`src/rtl/sand_tile_sequencer.sv`:
```
// Tile sequencer for a sand-automaton grid: fetches each tile, hands it to the compute stage,
// writes the result to the opposite RAM bank, then flips banks once per generation.
module sand_tile_sequencer #(
  parameter int ROWS       = 128,
  parameter int COLS       = 128,
  parameter int ROWS_TILE  = 4,
  parameter int COLS_TILE  = 4,
  parameter int CELL_WIDTH = 3,
  localparam int TILE_SIZE = ROWS_TILE * COLS_TILE,
  localparam int TILES     = ROWS * COLS / TILE_SIZE,
  localparam int TILE_W    = TILE_SIZE * CELL_WIDTH
) (
  input  logic              clk,
  input  logic              rst,
  input  logic              start,
  input  logic              clear_req,
  input  logic [TILE_W-1:0] tile_rdata,
  input  logic              cmp_ready,
  input  logic              res_valid,
  input  logic [TILE_W-1:0] res_tile,
  output logic [9:0]        tile_addr,
  output logic              read_tile,
  output logic              write_tile,
  output logic              reset_tile,
  output logic              read_ram_a,
  output logic [TILE_W-1:0] tile_wdata,
  output logic              cmp_valid,
  output logic [TILE_W-1:0] cmp_tile,
  output logic              busy,
  output logic              done,
  output logic              stable,
  output logic [15:0]       gen_count
);

  // state | meaning: IDLE wait | CLEAR zero write bank | RD_ADDR/RD_CAP fetch tile |
  // CMP_REQ/CMP_WAIT compute handshake | WRITE store tile | SWAP flip banks, end generation
  typedef enum logic [2:0] {
    IDLE, CLEAR, RD_ADDR, RD_CAP, CMP_REQ, CMP_WAIT, WRITE, SWAP
  } state_t;

  localparam logic [9:0] LAST_IDX = 10'(TILES - 1);

  state_t            state, state_next;
  logic [9:0]        index;
  logic [TILE_W-1:0] buffer;
  logic              change_flag;
  logic              last_tile;

  assign last_tile = (index == LAST_IDX);

  always_ff @(posedge clk) begin
    if (rst) state <= IDLE;
    else     state <= state_next;
  end

  always_comb begin
    state_next = state;
    case (state)
      IDLE: begin
        if (clear_req)  state_next = CLEAR;
        else if (start) state_next = RD_ADDR;
      end
      CLEAR:    if (last_tile) state_next = IDLE;
      RD_ADDR:  state_next = RD_CAP;
      RD_CAP:   state_next = CMP_REQ;
      CMP_REQ:  if (cmp_ready) state_next = CMP_WAIT;
      CMP_WAIT: if (res_valid) state_next = WRITE;
      WRITE:    state_next = last_tile ? SWAP : RD_ADDR;
      SWAP:     state_next = IDLE;
      default:  state_next = IDLE;
    endcase
  end

  always_comb begin
    tile_addr  = '0;
    read_tile  = 1'b0;
    write_tile = 1'b0;
    reset_tile = 1'b0;
    cmp_valid  = 1'b0;
    case (state)
      CLEAR: begin
        reset_tile = 1'b1;
        tile_addr  = index;
      end
      RD_ADDR, RD_CAP: begin
        read_tile = 1'b1;
        tile_addr = index;
      end
      CMP_REQ: cmp_valid = 1'b1;
      WRITE: begin
        write_tile = 1'b1;
        tile_addr  = index;
      end
      default: ;
    endcase
  end

  assign busy       = (state != IDLE);
  assign cmp_tile   = buffer;
  assign tile_wdata = buffer;

  // Datapath: tile index, tile buffer and per-generation bookkeeping.
  always_ff @(posedge clk) begin
    if (rst) begin
      index       <= '0;
      buffer      <= '0;
      change_flag <= 1'b0;
      read_ram_a  <= 1'b0;
      gen_count   <= '0;
      stable      <= 1'b0;
      done        <= 1'b0;
    end else begin
      done <= 1'b0;
      case (state)
        IDLE: begin
          if (clear_req || start) index <= '0;
          if (!clear_req && start) change_flag <= 1'b0;
        end
        CLEAR: begin
          if (last_tile) done <= 1'b1;
          else           index <= index + 10'd1;
        end
        RD_CAP: buffer <= tile_rdata;
        CMP_WAIT: begin
          if (res_valid) begin
            buffer <= res_tile;
            if (res_tile != buffer) change_flag <= 1'b1;
          end
        end
        WRITE: if (!last_tile) index <= index + 10'd1;
        SWAP: begin
          read_ram_a <= ~read_ram_a;
          gen_count  <= gen_count + 16'd1;
          stable     <= ~change_flag;
          done       <= 1'b1;
        end
        default: ;
      endcase
    end
  end

endmodule

```
`config.mk`:
```
export PLATFORM = ihp-sg13g2
export DESIGN_NAME = sand_tile_sequencer
export DESIGN_NICKNAME = d
export VERILOG_FILES = /design/src/rtl/sand_tile_sequencer.sv
export SDC_FILE = /design/constraint.sdc
export NUM_CORES = 1
export LEC_CHECK = 0
export ABC_CLOCK_PERIOD_IN_PS = 1450
export BUFFER_PORTS_ARGS = -buffer_cell sg13g2_buf_1
export CAP_MARGIN = 20
export CORE_MARGIN = 20
export CORE_UTILIZATION = 51
export CTS_CLUSTER_SIZE = 6
export DETAILED_ROUTE_END_ITERATION = 8
export PLACE_DENSITY = 0.89
export SKIP_LAST_GASP = 1
export SYNTH_ARGS = -nofsm -noshare
export SYNTH_HDL_FRONTEND = slang
export SYNTH_SLANG_ARGS = --single-unit
```
`constraint.sdc`:
```
create_clock -name clk -period 1.45 [get_ports clk]
set_input_delay 0.0725 -clock clk [delete_from_list [all_inputs] [get_ports clk]]
set_output_delay 0.0725 -clock clk [all_outputs]
set_load 0.03 [all_outputs]
```
`ihp-sg13g2_excerpts/config.mk`:
```
# Some lines of ihp-sg13g2/config.mk
# A value set with ?= is a default, which the design's own settings replace.
export DONT_USE_CELLS += \
sg13g2_lgcp_1 \
sg13g2_sighold \
sg13g2_slgcp_1 \
sg13g2_dfrbp_2
export IO_PLACER_V ?= Metal2
export IO_PLACER_H ?= Metal3
export MIN_ROUTING_LAYER    ?= Metal2
export MAX_ROUTING_LAYER    ?= Metal5
```
`ihp-sg13g2_excerpts/tech.lef`:
```
# Some lines of ihp-sg13g2/lef/sg13g2_tech.lef
LAYER Metal1
  TYPE ROUTING ;
  DIRECTION HORIZONTAL ;
  PITCH 0.42 ;
  WIDTH 0.16 ;
END Metal1
LAYER Metal2
  TYPE ROUTING ;
  DIRECTION VERTICAL ;
  PITCH 0.48 ;
  WIDTH 0.20 ;
END Metal2
LAYER Metal3
  TYPE ROUTING ;
  DIRECTION HORIZONTAL ;
  PITCH 0.42 ;
  WIDTH 0.20 ;
END Metal3
LAYER Metal4
  TYPE ROUTING ;
  DIRECTION VERTICAL ;
  PITCH 0.48 ;
  WIDTH 0.20 ;
END Metal4
LAYER Metal5
  TYPE ROUTING ;
  DIRECTION HORIZONTAL ;
  PITCH 0.42 ;
  WIDTH 0.20 ;
END Metal5
# Some lines of ihp-sg13g2/lef/sg13g2_stdcell.lef
SITE CoreSite
  CLASS CORE ;
  SIZE 0.48 BY 3.78 ;
END CoreSite
```
`ihp-sg13g2_excerpts/setRC.tcl`:
```
# Some lines of ihp-sg13g2/setRC.tcl
# kohm/um and pF/um, for estimates until the routed wires are extracted.
set_layer_rc -layer Metal2 -resistance 2.53519E-03 -capacitance 1.69121E-04
set_layer_rc -layer Metal3 -resistance 1.54329E-03 -capacitance 1.82832E-04
set_layer_rc -layer Metal4 -resistance 6.31424E-04 -capacitance 1.66454E-04
set_layer_rc -layer Metal5 -resistance 6.84051E-04 -capacitance 8.57431E-05
set_wire_rc -signal -resistance 2.07259E-03 -capacitance 1.73072E-04
set_wire_rc -clock -resistance 2.48603E-03 -capacitance 1.44812E-04
```
`ihp-sg13g2_excerpts/cells.lib`:
```
/* An excerpt, not the whole library; the values are those that the flow read. It holds, for a
   selection of cell families, the type with the most total area after synthesis of the first run.
   Some cells of the worst setup path after synthesis of the first run are included. Some of that
   path's arcs have their delay table, with only the index points near the path's slews and loads.
   Of an arc's conditions, only those that set its delay on the path are kept. Further tables are
   examples, with their first few index points only. Other cells, attributes and tables are omitted.
   */
/* ihp-sg13g2/lib/sg13g2_stdcell_typ_1p20V_25C.lib */
library (sg13g2_stdcell_typ_1p20V_25C) {
  delay_model : table_lookup;
  capacitive_load_unit (1,pf);
  leakage_power_unit : "1pW";
  time_unit : "1ns";
  voltage_unit : "1V";
  input_threshold_pct_fall : 50;
  input_threshold_pct_rise : 50;
  nom_temperature : 25;
  nom_voltage : 1.2;
  output_threshold_pct_fall : 50;
  output_threshold_pct_rise : 50;
  slew_lower_threshold_pct_fall : 20;
  slew_lower_threshold_pct_rise : 20;
  slew_upper_threshold_pct_fall : 80;
  slew_upper_threshold_pct_rise : 80;
  operating_conditions (sg13g2_stdcell_typ_1p20V_25C) {
    process : 1;
    temperature : 25;
    voltage : 1.2;
  }
  power_lut_template (POWER_7x7ds1) {
    variable_1 : input_transition_time;
    variable_2 : total_output_net_capacitance;
  }
  lu_table_template (TIMING_DELAY_7x7ds1) {
    variable_1 : input_net_transition;
    variable_2 : total_output_net_capacitance;
  }
  power_lut_template (passive_POWER_7x1ds1) {
    variable_1 : input_transition_time;
  }
  cell (sg13g2_buf_1) {
    area : 7.2576;
    cell_leakage_power : 110.317;
    pin (X) {
      direction : "output";
      function : "A";
      max_capacitance : 0.3;
    }
    pin (A) {
      direction : "input";
      capacitance : 0.00226339;
      rise_capacitance : 0.00229273;
      fall_capacitance : 0.00223405;
    }
  }
  cell (sg13g2_dfrbpq_1) {
    area : 48.9888;
    cell_leakage_power : 510.516;
    pin (Q) {
      direction : "output";
      function : "IQ";
      max_capacitance : 0.3;
      timing () {
        related_pin : "CLK";
        timing_sense : non_unate;
        timing_type : rising_edge;
        cell_rise (TIMING_DELAY_7x7ds1) {
          index_1 ("0.0186, 0.0966");
          index_2 ("0.039, 0.0648");
          values ( \
            "0.264872, 0.336742", \
            "0.303134, 0.374646" \
          );
        }
      }
    }
    pin (CLK) {
      direction : "input";
      capacitance : 0.00276968;
      rise_capacitance : 0.00296935;
      fall_capacitance : 0.00253673;
      internal_power () {
        rise_power (passive_POWER_7x1ds1) {
          index_1 ("0.0186, 0.0966, 0.174");
          values ( \
            "0.0110468, 0.0106605, 0.0106869" \
          );
        }
      }
    }
    pin (D) {
      direction : "input";
      capacitance : 0.00141962;
      rise_capacitance : 0.00140953;
      fall_capacitance : 0.00142972;
    }
    pin (RESET_B) {
      direction : "input";
      capacitance : 0.00508666;
      rise_capacitance : 0.00509659;
      fall_capacitance : 0.00507838;
    }
    ff (IQ,IQN) {
      clear : "RESET_B'";
      clocked_on : "CLK";
      next_state : "D";
    }
  }
  cell (sg13g2_mux2_1) {
    area : 18.144;
    cell_leakage_power : 246.339;
    pin (X) {
      direction : "output";
      function : "(!S*A0)+(S*A1)";
      max_capacitance : 0.3;
    }
    pin (A0) {
      direction : "input";
      capacitance : 0.00278055;
      rise_capacitance : 0.00282301;
      fall_capacitance : 0.00273808;
    }
    pin (A1) {
      direction : "input";
      capacitance : 0.00288461;
      rise_capacitance : 0.0029269;
      fall_capacitance : 0.00284232;
    }
    pin (S) {
      direction : "input";
      capacitance : 0.00505031;
      rise_capacitance : 0.00509659;
      fall_capacitance : 0.00500403;
    }
  }
  cell (sg13g2_nand4_1) {
    area : 10.8864;
    pin (Y) {
      direction : "output";
      function : "!(A*B*C*D)";
      max_capacitance : 0.3;
      timing () {
        related_pin : "B";
        timing_sense : negative_unate;
        timing_type : combinational;
        cell_fall (TIMING_DELAY_7x7ds1) {
          index_1 ("0.174, 0.3294, 0.6408");
          index_2 ("0.001, 0.0234");
          values ( \
            "0.115536, 0.311595", \
            "0.142168, 0.366828", \
            "0.179651, 0.458491" \
          );
        }
      }
      timing () {
        related_pin : "C";
        timing_sense : negative_unate;
        timing_type : combinational;
        cell_fall (TIMING_DELAY_7x7ds1) {
          index_1 ("0.174, 0.3294");
          index_2 ("0.001, 0.0234");
          values ( \
            "0.122763, 0.31317", \
            "0.149237, 0.359991" \
          );
        }
      }
    }
    pin (A) {
      direction : "input";
      capacitance : 0.00287103;
      rise_capacitance : 0.00290247;
      fall_capacitance : 0.00283958;
    }
    pin (B) {
      direction : "input";
      capacitance : 0.00301034;
      rise_capacitance : 0.00310698;
      fall_capacitance : 0.00291369;
    }
    pin (C) {
      direction : "input";
      capacitance : 0.00302907;
      rise_capacitance : 0.00313842;
      fall_capacitance : 0.00291972;
    }
    pin (D) {
      direction : "input";
      capacitance : 0.00299934;
      rise_capacitance : 0.00312127;
      fall_capacitance : 0.00287742;
    }
  }
  cell (sg13g2_nor2_1) {
    area : 7.2576;
    cell_leakage_power : 82.9235;
    pin (Y) {
      direction : "output";
      function : "!(A+B)";
      max_capacitance : 0.3;
      internal_power () {
        related_pin : "B";
        rise_power (POWER_7x7ds1) {
          index_1 ("0.0186, 0.0966");
          index_2 ("0.001, 0.0234, 0.039");
          values ( \
            "0.00214703, 0.00254861, 0.00255102", \
            "0.00206685, 0.00230515, 0.00233929" \
          );
        }
      }
    }
    pin (A) {
      direction : "input";
      capacitance : 0.00304068;
      rise_capacitance : 0.00301218;
      fall_capacitance : 0.00306918;
    }
    pin (B) {
      direction : "input";
      capacitance : 0.00291906;
      rise_capacitance : 0.00299277;
      fall_capacitance : 0.00284534;
    }
  }
  cell (sg13g2_nor4_2) {
    area : 21.7728;
    pin (Y) {
      direction : "output";
      function : "!(A+B+C+D)";
      max_capacitance : 0.6;
      timing () {
        related_pin : "C";
        timing_sense : negative_unate;
        timing_type : combinational;
        cell_rise (TIMING_DELAY_7x7ds1) {
          index_1 ("0.0966, 0.174, 0.3294");
          index_2 ("0.001, 0.0468, 0.078");
          values ( \
            "0.115165, 0.392629, 0.577629", \
            "0.13108, 0.416917, 0.602156", \
            "0.153907, 0.466131, 0.653109" \
          );
        }
      }
    }
    pin (A) {
      direction : "input";
      capacitance : 0.00575888;
      rise_capacitance : 0.00569235;
      fall_capacitance : 0.0058254;
    }
    pin (B) {
      direction : "input";
      capacitance : 0.00571716;
      rise_capacitance : 0.00569981;
      fall_capacitance : 0.0057345;
    }
    pin (C) {
      direction : "input";
      capacitance : 0.00567206;
      rise_capacitance : 0.00570015;
      fall_capacitance : 0.00564397;
    }
    pin (D) {
      direction : "input";
      capacitance : 0.00553397;
      rise_capacitance : 0.00571868;
      fall_capacitance : 0.00534926;
    }
  }
  cell (sg13g2_xnor2_1) {
    area : 14.5152;
    cell_leakage_power : 194.767;
    pin (Y) {
      direction : "output";
      function : "!(A^B)";
      max_capacitance : 0.3;
    }
    pin (A) {
      direction : "input";
      capacitance : 0.00562179;
      rise_capacitance : 0.00565498;
      fall_capacitance : 0.0055886;
    }
    pin (B) {
      direction : "input";
      capacitance : 0.00508831;
      rise_capacitance : 0.00510961;
      fall_capacitance : 0.00506701;
    }
  }
  cell (sg13g2_xor2_1) {
    area : 14.5152;
    pin (X) {
      direction : "output";
      function : "(A^B)";
      max_capacitance : 0.3;
      timing () {
        related_pin : "B";
        timing_sense : positive_unate;
        timing_type : combinational;
        when : "!A";
        cell_fall (TIMING_DELAY_7x7ds1) {
          index_1 ("0.0966, 0.174, 0.3294");
          index_2 ("0.001, 0.0234, 0.039");
          values ( \
            "0.112178, 0.174534, 0.210026", \
            "0.133433, 0.197358, 0.233275", \
            "0.163567, 0.230612, 0.266597" \
          );
        }
      }
    }
    pin (A) {
      direction : "input";
      capacitance : 0.00574527;
      rise_capacitance : 0.00581365;
      fall_capacitance : 0.00567688;
    }
    pin (B) {
      direction : "input";
      capacitance : 0.00513561;
      rise_capacitance : 0.00521677;
      fall_capacitance : 0.00505445;
    }
  }
}
```
# ---- Use of the excerpt's cells after synthesis of the first run
# lib_cell n total_area_um2
set synth_cells_by_type {}
lappend synth_cells_by_type {dfrbpq_1 81 3968.1}
lappend synth_cells_by_type {nor2_1 129 936.2}
lappend synth_cells_by_type {mux2_1 51 925.3}
lappend synth_cells_by_type {buf_1 69 500.8}
lappend synth_cells_by_type {xnor2_1 34 493.5}
lappend synth_cells_by_type {xor2_1 31 450.0}
lappend synth_cells_by_type {nand4_1 20 217.7}
lappend synth_cells_by_type {nor4_2 1 21.8}
lappend synth_cells_by_type {{other types (27)} 181 1743.5}
lappend synth_cells_by_type {{all cells} 597 9256.9}

# ---- Worst setup path after synthesis of the first run, arc by arc
# Ideal clock, no wire load.
dict set report synth_launch {
  path_type {register to register}
  launch_clk_at_ns 0.0000
}
# lib_cell pins edges input_transition_ns fanout load_cap_pF arc_delay_ns
set synth_path_arcs {}
lappend synth_path_arcs {dfrbpq_1 CLK->Q rise->rise 0.0000 5 0.0452 0.2730}
lappend synth_path_arcs {nand4_1 B->Y rise->fall 0.1903 2 0.0110 0.2076}
lappend synth_path_arcs {nor4_2 C->Y fall->rise 0.1776 5 0.0174 0.2341}
lappend synth_path_arcs {nand4_1 C->Y rise->fall 0.2163 1 0.0050 0.1654}
lappend synth_path_arcs {xor2_1 B->X fall->fall 0.1157 1 0.0055 0.1299}
lappend synth_path_arcs {nor2_2 B->Y fall->rise 0.0683 1 0.0014 0.0456}
dict set report synth_capture {
  arrival_time_ns 1.0555
  t_required_ns 1.3297
  slack_ns 0.2742
}

==> impl_metrics.json, run 1 <==
{
  "power_mw": 5.658,
  "max-cap-violations": 0,
  "fin_ws_ns": 0.1079,
  "place_hpwl_um": 19650,
  "skew_ns": 0.003899,
  "setup_tns_ns": 0,
  "p_per_area_nw_per_um2": 480.3,
  "synth_top_area_share_pct": 42.87,
  "cp-end-kind": "output port",
  "synthTopCellsByArea": "dfrbpq_1 (43%), nor2_1 (10%), mux2_1 (10%)",
  "taps": 0,
  "violations": "fanout limit",
  "drv_fanout": 1,
  "die-area_um2": 30530,
  "postSynthAreaPerCell_um2": 15.51,
  "fin_crit_ns": 1.342,
  "final_antenna_net_count": 0,
  "num_rows": 34,
  "root_buffer": "buf_4",
  "core_um2": 17270,
  "switching_power_mw": 1.294,
  "path_clk_slew_ns": 0.04,
  "synthFlopType": "dfrbpq_1",
  "drt_iter0_markers": 251,
  "holdPathStages": 4,
  "p_comb_share_pct": 16.2,
  "synth_seq_area_share_pct": 42.87,
  "netlist_area_um2": 9257,
  "nFillCells": 838,
  "p_leak_nw": 406.9,
  "die_h_um": 174.7,
  "yosysTopAreaCell": "dfrbpq_1",
  "ir_drop_mv": 13.41,
  "metal4_length_um": 803,
  "path_class": "flip-flop to output port",
  "metal2_length_um": 12030,
  "fin_crit_sh_pct": 92.56,
  "drive_above_1_share_pct": 5.044,
  "max_freq_mhz": 745.1,
  "cts.sink_count": 81,
  "yosys-top-cells-count": "nor2_1 (129), dfrbpq_1 (81), buf_1 (69)",
  "via_per_inst": 5.236,
  "hold_start": "tile_rdata[42]",
  "outcome": "complete, but fails checks",
  "cts_buffers": 17,
  "grt_pass1_vias": 4985,
  "pwr-share-clk_pct": 26.4,
  "die_w_um": 174.7,
  "ys_ff_latch": 81,
  "dr_total_vias": 4775,
  "cp.arrival_ns": 1.27,
  "area_growth_pct": 27.24,
  "grt_pass1_wl_um": 35650,
  "seq_power_share_pct": 57.4,
  "p_int_mw": 4.363,
  "drtPass1Iterations": 4,
  "setup_viol": 0,
  "grt_max_degree": 17,
  "wl_per_cell_um": 25.59,
  "htreeDepth": 4,
  "syn-instance-count": 597,
  "r2r_cells": 7,
  "holdWs_ns": 0.01890,
  "dpl_worst_slack_ns": 0.1430,
  "switching_share_pct": 22.88,
  "tritoncts": "done",
  "critPathMaxFanout": 8,
  "worst_r2r_startpoint": "state[2]",
  "drcViolationCount": 0,
  "gp_congestion": 0.6089,
  "worst_slew_pin_slew_ns": 0.3039,
  "gr-total-overflow": 0,
  "metal3WireLength_um": 10510,
  "cp-start-kind": "flip-flop",
  "clockBufferDepth": 2,
  "r2r-end": "cmp_tile[22]",
  "antenna_found_initial": 0,
  "nets": 1001,
  "final-hold-violation-count": 0,
  "ff2ff_setup_slack_ns": 0.14,
  "post-route-util_pct": 68.19,
  "ys_warn_count": 1,
  "insertion_delay_ns": 0.33,
  "maxSlewHeadroom_pct": 87.88,
  "required_ns": 1.38,
  "initial_core_util_pct": 53.59,
  "maxSlewViolCount": 0,
  "grt_setup_unrepaired": "false",
  "wl_um": 23340,
  "ios": 232,
  "portBuffers": 231,
  "synth.distinct_cells": 35,
  "synth.most_common_cell": "nor2_1",
  "antenna_cells": 0,
  "hp-class": "input port to flip-flop",
  "holdPathEnd": "cmp_tile[42]",
  "groute.usage.overall_pct": 10.36
}
## cells by family after synthesis
group	count (synthesis)	synth area share (%)
compound gates	33	3.781
xor+xnor	65	10.19
buf+inv	95	8.213
flops	81	42.87
mux	51	9.996
other cells	1	0.07840
simple gates	271	24.87
## timing repair
| action | 4_1_cts | 5_1_grt |
|---|---|---|
| pin swaps | 0 | 1 |
| resized for setup | 2 | 10 |
| setup endpoints to repair | 8 | 9 |
| hold buffers | 1 | 0 |
| setup buffers | 0 | 1 |
| hold endpoints to repair | 1 | 0 |
## sequential cells by signal, indices dropped and copies added, names as in the netlist
signal and flops:
change_flag 1, gen_count 16, done 1, read_ram_a 1, index 10, cmp_tile 48
state 3, stable 1
## metrics by stage
step / cells / instance area [µm²]
floorplan: 677 / 9838
global placement: 878 / 11260
detailed placement: 878 / 11260
CTS: 911 / 11750
global route: 912 / 11780
finish: 912 / 11780
## area by class of cell
cell class	count	area, µm²	area share [%]
multi-input combinational	420	4521	38.39
sequential	81	3968	33.69
timing repair buffer	288	2174	18.45
tie	81	587.9	4.991
clock buffer	17	391.9	3.327
clock inverter	15	81.65	0.6932
inverter	10	54.43	0.4621
## placed cells by master, fill, tap and decap left out, types with 14 or more instances in the layout
master	Yosys	layout
buf_2	10	20
dfrbpq_1	81	81
nor3_1	54	54
nor2_1	129	129
mux2_1	51	51
a21oi_1	14	14
buf_8	3	17
buf_1	69	263
nand4_1	20	20
xor2_1	31	31
tiehi	1	81
xnor2_1	34	34
inv_1	10	25
## layer usage
metal	share of wire (%)	GRT usage (%)
Metal3	45	16.32
Metal2	52	26.19
Metal5	0	0
Metal4	3.4	0.07372
## power by group through the flow
stage,clock network (mW),registers [mW],logic [mW]
floorplan,0,3.33,0.570
global placement,0,3.27,0.889
detailed placement,0,3.28,0.903
CTS,1.52,3.25,0.911
global route,1.60,3.26,1.00
finish,1.49,3.25,0.917
## how the worst max path moves through the flow
stage | slack, ns | startpoint | to | cells after the start
3_3_place_gp | 0.20 | state[0] | index[1] | 7
5_1_grt | 0.003 | state[1] | tile_addr[1] | 6
4_1_cts | 0.03 | state[1] | tile_addr[5] | 6
3_5_place_dp | 0.14 | state[2] | cmp_tile[1] | 7
2_1_floorplan | 0.27 | gen_count[4] | gen_count[15] | 5
6_report | 0.11 | state[1] | tile_addr[1] | 6
## worst max-delay path, cell delays in order (launching register included)
cell,delay [ns]
dfrbpq_1,0.24
buf_4,0.14
inv_1,0.05
o21ai_1,0.14
buf_1,0.12
and2_1,0.10
buf_1,0.15
Note: power is estimated with default switching activity, not from simulation.
==> run 2: changes to the inputs <==
Settings changed: ABC_CLOCK_PERIOD_IN_PS 1450 to 1700, CORE_UTILIZATION 51 to 55, PLACE_DENSITY 0.89 to 0.95, RECOVER_POWER from default to 25.
Clock period 1.45 ns to 1.7 ns, I/O delays scaled along.
==> run 2 against run 1 <==
Compared with the run above: the flow still finishes with violations (fanout limit); cell count down 0.77%; combinational power down 15%; register-to-register slack better by 0.11 ns; critical path depth is the same; design area down 0.79%; critical endpoint is now tile_addr[6].
==> impl_metrics.json, run 2 (synthesized netlist as in run 1, its figures left out) <==
{
  "wl_um": 23960,
  "clockBufferDepth": 2,
  "ff2ff_setup_slack_ns": 0.25,
  "die_h_um": 169.7,
  "ir_drop_mv": 5.196,
  "place_hpwl_um": 19650,
  "initial_core_util_pct": 57.47,
  "outcome": "complete, but fails checks",
  "root_buffer": "buf_4",
  "required_ns": 1.62,
  "cp_slowest_cell": "dfrbpq_1",
  "fin_ws_ns": 0.1756,
  "htreeDepth": 4,
  "cp-start-kind": "flip-flop",
  "gp_congestion": 0.6158,
  "area_growth_pct": 26.25,
  "grt_max_degree": 17,
  "gr-total-overflow": 0,
  "taps": 0,
  "path_cells": "buf_1 -> inv_1 -> o21ai_1 -> buf_1 -> and2_1 -> buf_1",
  "dr_total_vias": 4892,
  "antenna_found_initial": 0,
  "max-cap-violations": 0,
  "metal2_length_um": 12860,
  "holdPathStages": 4,
  "drive_above_1_share_pct": 2.652,
  "cpMostUsedCell": "buf_1",
  "violations": "fanout limit",
  "layout_commonest_cell": "buf_1",
  "die-area_um2": 28810,
  "p_leak_nw": 332.1,
  "grt_pass1_wl_um": 36100,
  "cts_buffers": 17,
  "path_class": "flip-flop to output port",
  "final-hold-violation-count": 0,
  "holdPathEnd": "cmp_tile[8]",
  "fin_crit_ns": 1.524,
  "cp-end-kind": "output port",
  "hp-class": "input port to flip-flop",
  "r2r-end": "index[6]",
  "metal4_length_um": 906,
  "slowest_delay_ns": 0.23,
  "mostFrequentLayoutCells": "buf_1 (277), nor2_1 (129), dfrbpq_1 (81), tiehi (81), nor3_1 (54)",
  "ios": 232,
  "antenna_cells": 0,
  "largest_register_ff_count": 48,
  "post-route-util_pct": 72.56,
  "final_antenna_net_count": 0,
  "maxSlewViolCount": 0,
  "cp.arrival_ns": 1.44,
  "dpl_worst_slack_ns": 0.3032,
  "drv_fanout": 1,
  "drt_iter0_markers": 376,
  "wl_per_cell_um": 26.48,
  "setup_tns_ns": 0,
  "holdWs_ns": 0.03334,
  "p_per_area_nw_per_um2": 412.7,
  "fin_crit_sh_pct": 89.67,
  "skew_ns": 0.007360,
  "max_freq_mhz": 656.0,
  "num_rows": 33,
  "core_um2": 16110,
  "portBuffers": 231,
  "insertion_delay_ns": 0.34,
  "path_clk_slew_ns": 0.04,
  "grt_pass1_vias": 4957,
  "die_w_um": 169.7,
  "r2r_cells": 7,
  "drtPass1Iterations": 4,
  "cts.sink_count": 81,
  "worst_r2r_startpoint": "state[2]",
  "maxSlewHeadroom_pct": 86.04,
  "worst_slew_pin_slew_ns": 0.3500,
  "drcViolationCount": 0,
  "metal3WireLength_um": 10200,
  "tritoncts": "done",
  "top_layer": "Metal4",
  "via_per_inst": 5.406,
  "grt_setup_unrepaired": "false",
  "nets": 994,
  "groute.usage.overall_pct": 11.31,
  "hold_start": "tile_rdata[8]",
  "setup_viol": 0,
  "critPathMaxFanout": 8
}
## run 2: cell types whose count changed in the layout (fill, tap and decap cells not counted), sizes merged
cell	delta
dlygate4sd3	+1
buf	-8
## run 2: worst max-delay path, delay by kind of cell (launching register included)
family | cells | cell delay (ns)
buf+inv | 4 | 0.58
flops | 1 | 0.23
compound gates | 1 | 0.16
simple gates | 1 | 0.12
## run 2: timing repair
action,in CTS,in global routing
hold buffers,1,1
setup endpoints to repair,0,0
resized for setup,0,0
endpoints found under the hold margin,1,1
setup buffers,0,0
## run 2: layout make-up
type	instances	area, µm²
fill	781	4420
multi-input combinational	420	4521
clock buffer	17	391.9
tie	81	587.9
sequential	81	3968
timing repair buffer	281	2081
inverter	10	54.43
clock inverter	15	81.65
## run 2: routing by layer
| metal | vias to the layer above | GRT usage [%] |
|---|---|---|
| Metal5 | - | 0 |
| Metal4 | 0 | 0.1280 |
| Metal3 | 147 | 16.77 |
| Metal2 | 2204 | 29.97 |
| Metal1 | 2541 | - |
## run 2: where the power goes
| part | total [mW] | switching [mW] | internal (mW) |
|---|---|---|---|
| combinational | 0.778 | 0.503 | 0.275 |
| sequential | 2.77 | 0.0717 | 2.70 |
| clock | 1.27 | 0.537 | 0.736 |
## run 2: per-stage QoR
step                      std cells  total power, mW  cell area [µm²]
after floorplan                 677            3.329             9838
after global placement          871            3.537            11180
after detailed placement        871            3.562            11180
after CTS                       904            4.830            11670
after global routing            905            4.985            11690
final                           905            4.823            11690
## run 2: worst max-delay path by stage
| stage | startpoint | to | slack [ns] |
|---|---|---|---|
| 4_1_cts | state[1] | tile_addr[5] | 0.17 |
| 5_1_grt | state[1] | tile_addr[5] | 0.05 |
| 3_5_place_dp | state[2] | cmp_tile[42] | 0.30 |
| 6_report | state[1] | tile_addr[6] | 0.18 |
| 3_3_place_gp | state[2] | index[6] | 0.41 |
| 2_1_floorplan | gen_count[4] | gen_count[15] | 0.52 |
==> run 3: changes to the inputs <==
Settings changed: REMOVE_ABC_BUFFERS from default to 1.
==> run 3 against run 2 <==
Compared with the run above: the flow still finishes with violations (fanout limit); via count down 2.6%; flip-flop and latch count unchanged; clock power about the same; non-clock buffer count unchanged; critical path depth unchanged; clock skew down 0.0033 ns; global-route usage down 0.79 points; cell count unchanged; worst hold slack worse by 0.026 ns; fmax up 2.1%; first-iteration DRC count down 43%; combinational power down 3.0%; largest cell class unchanged.
==> impl_metrics.json, run 3 (synthesized netlist as in run 1, its figures left out) <==
{
  "gr-total-overflow": 0,
  "cp.arrival_ns": 1.41,
  "wl_per_cell_um": 24.43,
  "die_w_um": 169.7,
  "cts_buffers": 17,
  "cp-end-kind": "output port",
  "tritoncts": "done",
  "holdPathStages": 2,
  "maxSlewViolCount": 0,
  "maxSlewHeadroom_pct": 88.54,
  "violations": "fanout limit",
  "dp_cells": 873,
  "gp_congestion": 0.6496,
  "cp-start-kind": "flip-flop",
  "ff2ff_setup_slack_ns": 0.24,
  "antenna_found_initial": 0,
  "drt_iter0_markers": 215,
  "r2r_cells": 7,
  "core_um2": 16110,
  "place_hpwl_um": 18660,
  "post-route-util_pct": 72.43,
  "critPathMaxFanout": 8,
  "p_leak_nw": 336.9,
  "htreeDepth": 4,
  "nets": 994,
  "fin_crit_sh_pct": 87.80,
  "grt_setup_unrepaired": "false",
  "die_h_um": 169.7,
  "insertion_delay_ns": 0.34,
  "power_mw": 4.795,
  "final_antenna_net_count": 0,
  "die-area_um2": 28810,
  "setup_viol": 0,
  "clockBufferDepth": 2,
  "p_per_area_nw_per_um2": 411.0,
  "fin_ws_ns": 0.2074,
  "worst_r2r_startpoint": "state[2]",
  "taps": 0,
  "final_area_um2": 11670,
  "via_per_inst": 5.265,
  "drive_above_1_share_pct": 3.646,
  "num_rows": 33,
  "fin_crit_ns": 1.493,
  "stdcell_count": 905,
  "ir_drop_mv": 6.265,
  "nFillCells": 753,
  "dr_total_vias": 4765,
  "final-hold-violation-count": 0,
  "drcViolationCount": 0,
  "path_class": "flip-flop to output port",
  "antenna_cells": 0,
  "hp-class": "input port to flip-flop",
  "max-cap-violations": 0,
  "dpl_cell_area_um2": 11190,
  "largest_register_ff_count": 48,
  "initial_core_util_pct": 57.47,
  "cts.sink_count": 81,
  "mostFrequentLayoutCells": "buf_1 (271), nor2_1 (129), dfrbpq_1 (81), tiehi (81), nor3_1 (54)",
  "groute.usage.overall_pct": 10.52,
  "skew_ns": 0.004103,
  "drtPass1Iterations": 4,
  "required_ns": 1.62,
  "area_growth_pct": 26.03,
  "root_buffer": "buf_4",
  "grt_pass1_wl_um": 34230,
  "dpl_worst_slack_ns": 0.1434,
  "hold_start": "rst",
  "r2r-end": "cmp_tile[44]",
  "grt_max_degree": 17,
  "worst_slew_pin_slew_ns": 0.2873,
  "outcome": "complete, but fails checks",
  "wl_um": 22110,
  "ios": 232,
  "max_freq_mhz": 670.0,
  "cts_setup_buffers": 0,
  "layout_commonest_cell": "buf_1",
  "path_clk_slew_ns": 0.04,
  "drv_fanout": 1,
  "portBuffers": 231,
  "grt_pass1_vias": 5090,
  "holdPathEnd": "cmp_tile[10]"
}
-- run 3: power breakdown --
part | internal (mW) | switching, mW
Clock | 0.736 | 0.533
Combinational | 0.272 | 0.483
Sequential | 2.70 | 0.0717
-- run 3: worst max-delay path by stage --
stage | cells after the start | endpoint | from
2_1_floorplan | 5 | change_flag | state[2]
3_3_place_gp | 7 | cmp_tile[18] | state[2]
3_5_place_dp | 7 | cmp_tile[30] | state[2]
4_1_cts | 7 | cmp_tile[30] | state[2]
5_1_grt | 6 | tile_addr[2] | state[1]
6_report | 6 | tile_addr[2] | state[1]
-- run 3: layout make-up --
class                           count  area (µm²)  area share (%)
Clock buffer                       17       391.9           3.359
Timing Repair Buffer              281        2058           17.64
Sequential cell                    81        3968           34.01
Inverter                           10       54.43          0.4666
Tie cell                           81       587.9           5.039
Multi-Input combinational cell    420        4525           38.79
Clock inverter                     15       81.65          0.6998
-- run 3: critical path, cell delays in order, from the launching register on --
cell and delay (ns):
dfrbpq_1 0.23, buf_1 0.17, inv_1 0.07, o21ai_1 0.15
buf_1 0.18, and2_1 0.12, buf_1 0.16
-- run 3: stage by stage --
step / hold WS, ns / TNS, ns
floorplan: 0.1377 / -19.18
global placement: 0.2904 / 0
detailed placement: 0.2929 / 0
CTS: 0.0006259 / 0
global route: 0.009191 / 0
finish: 0.006889 / 0
-- run 3: per-layer routing --
layer / vias up / track usage [%] / routed length [µm]
Metal5: - / 0 / 0
Metal4: 0 / 0.1919 / 483
Metal3: 100 / 16.94 / 9974
Metal2: 2120 / 26.06 / 11650
Metal1: 2545 / - / -
-- run 3: repair_timing --
item	CTS	global route
hold buffers	0	0
endpoints found under the setup margin	0	1
resized for setup	0	1
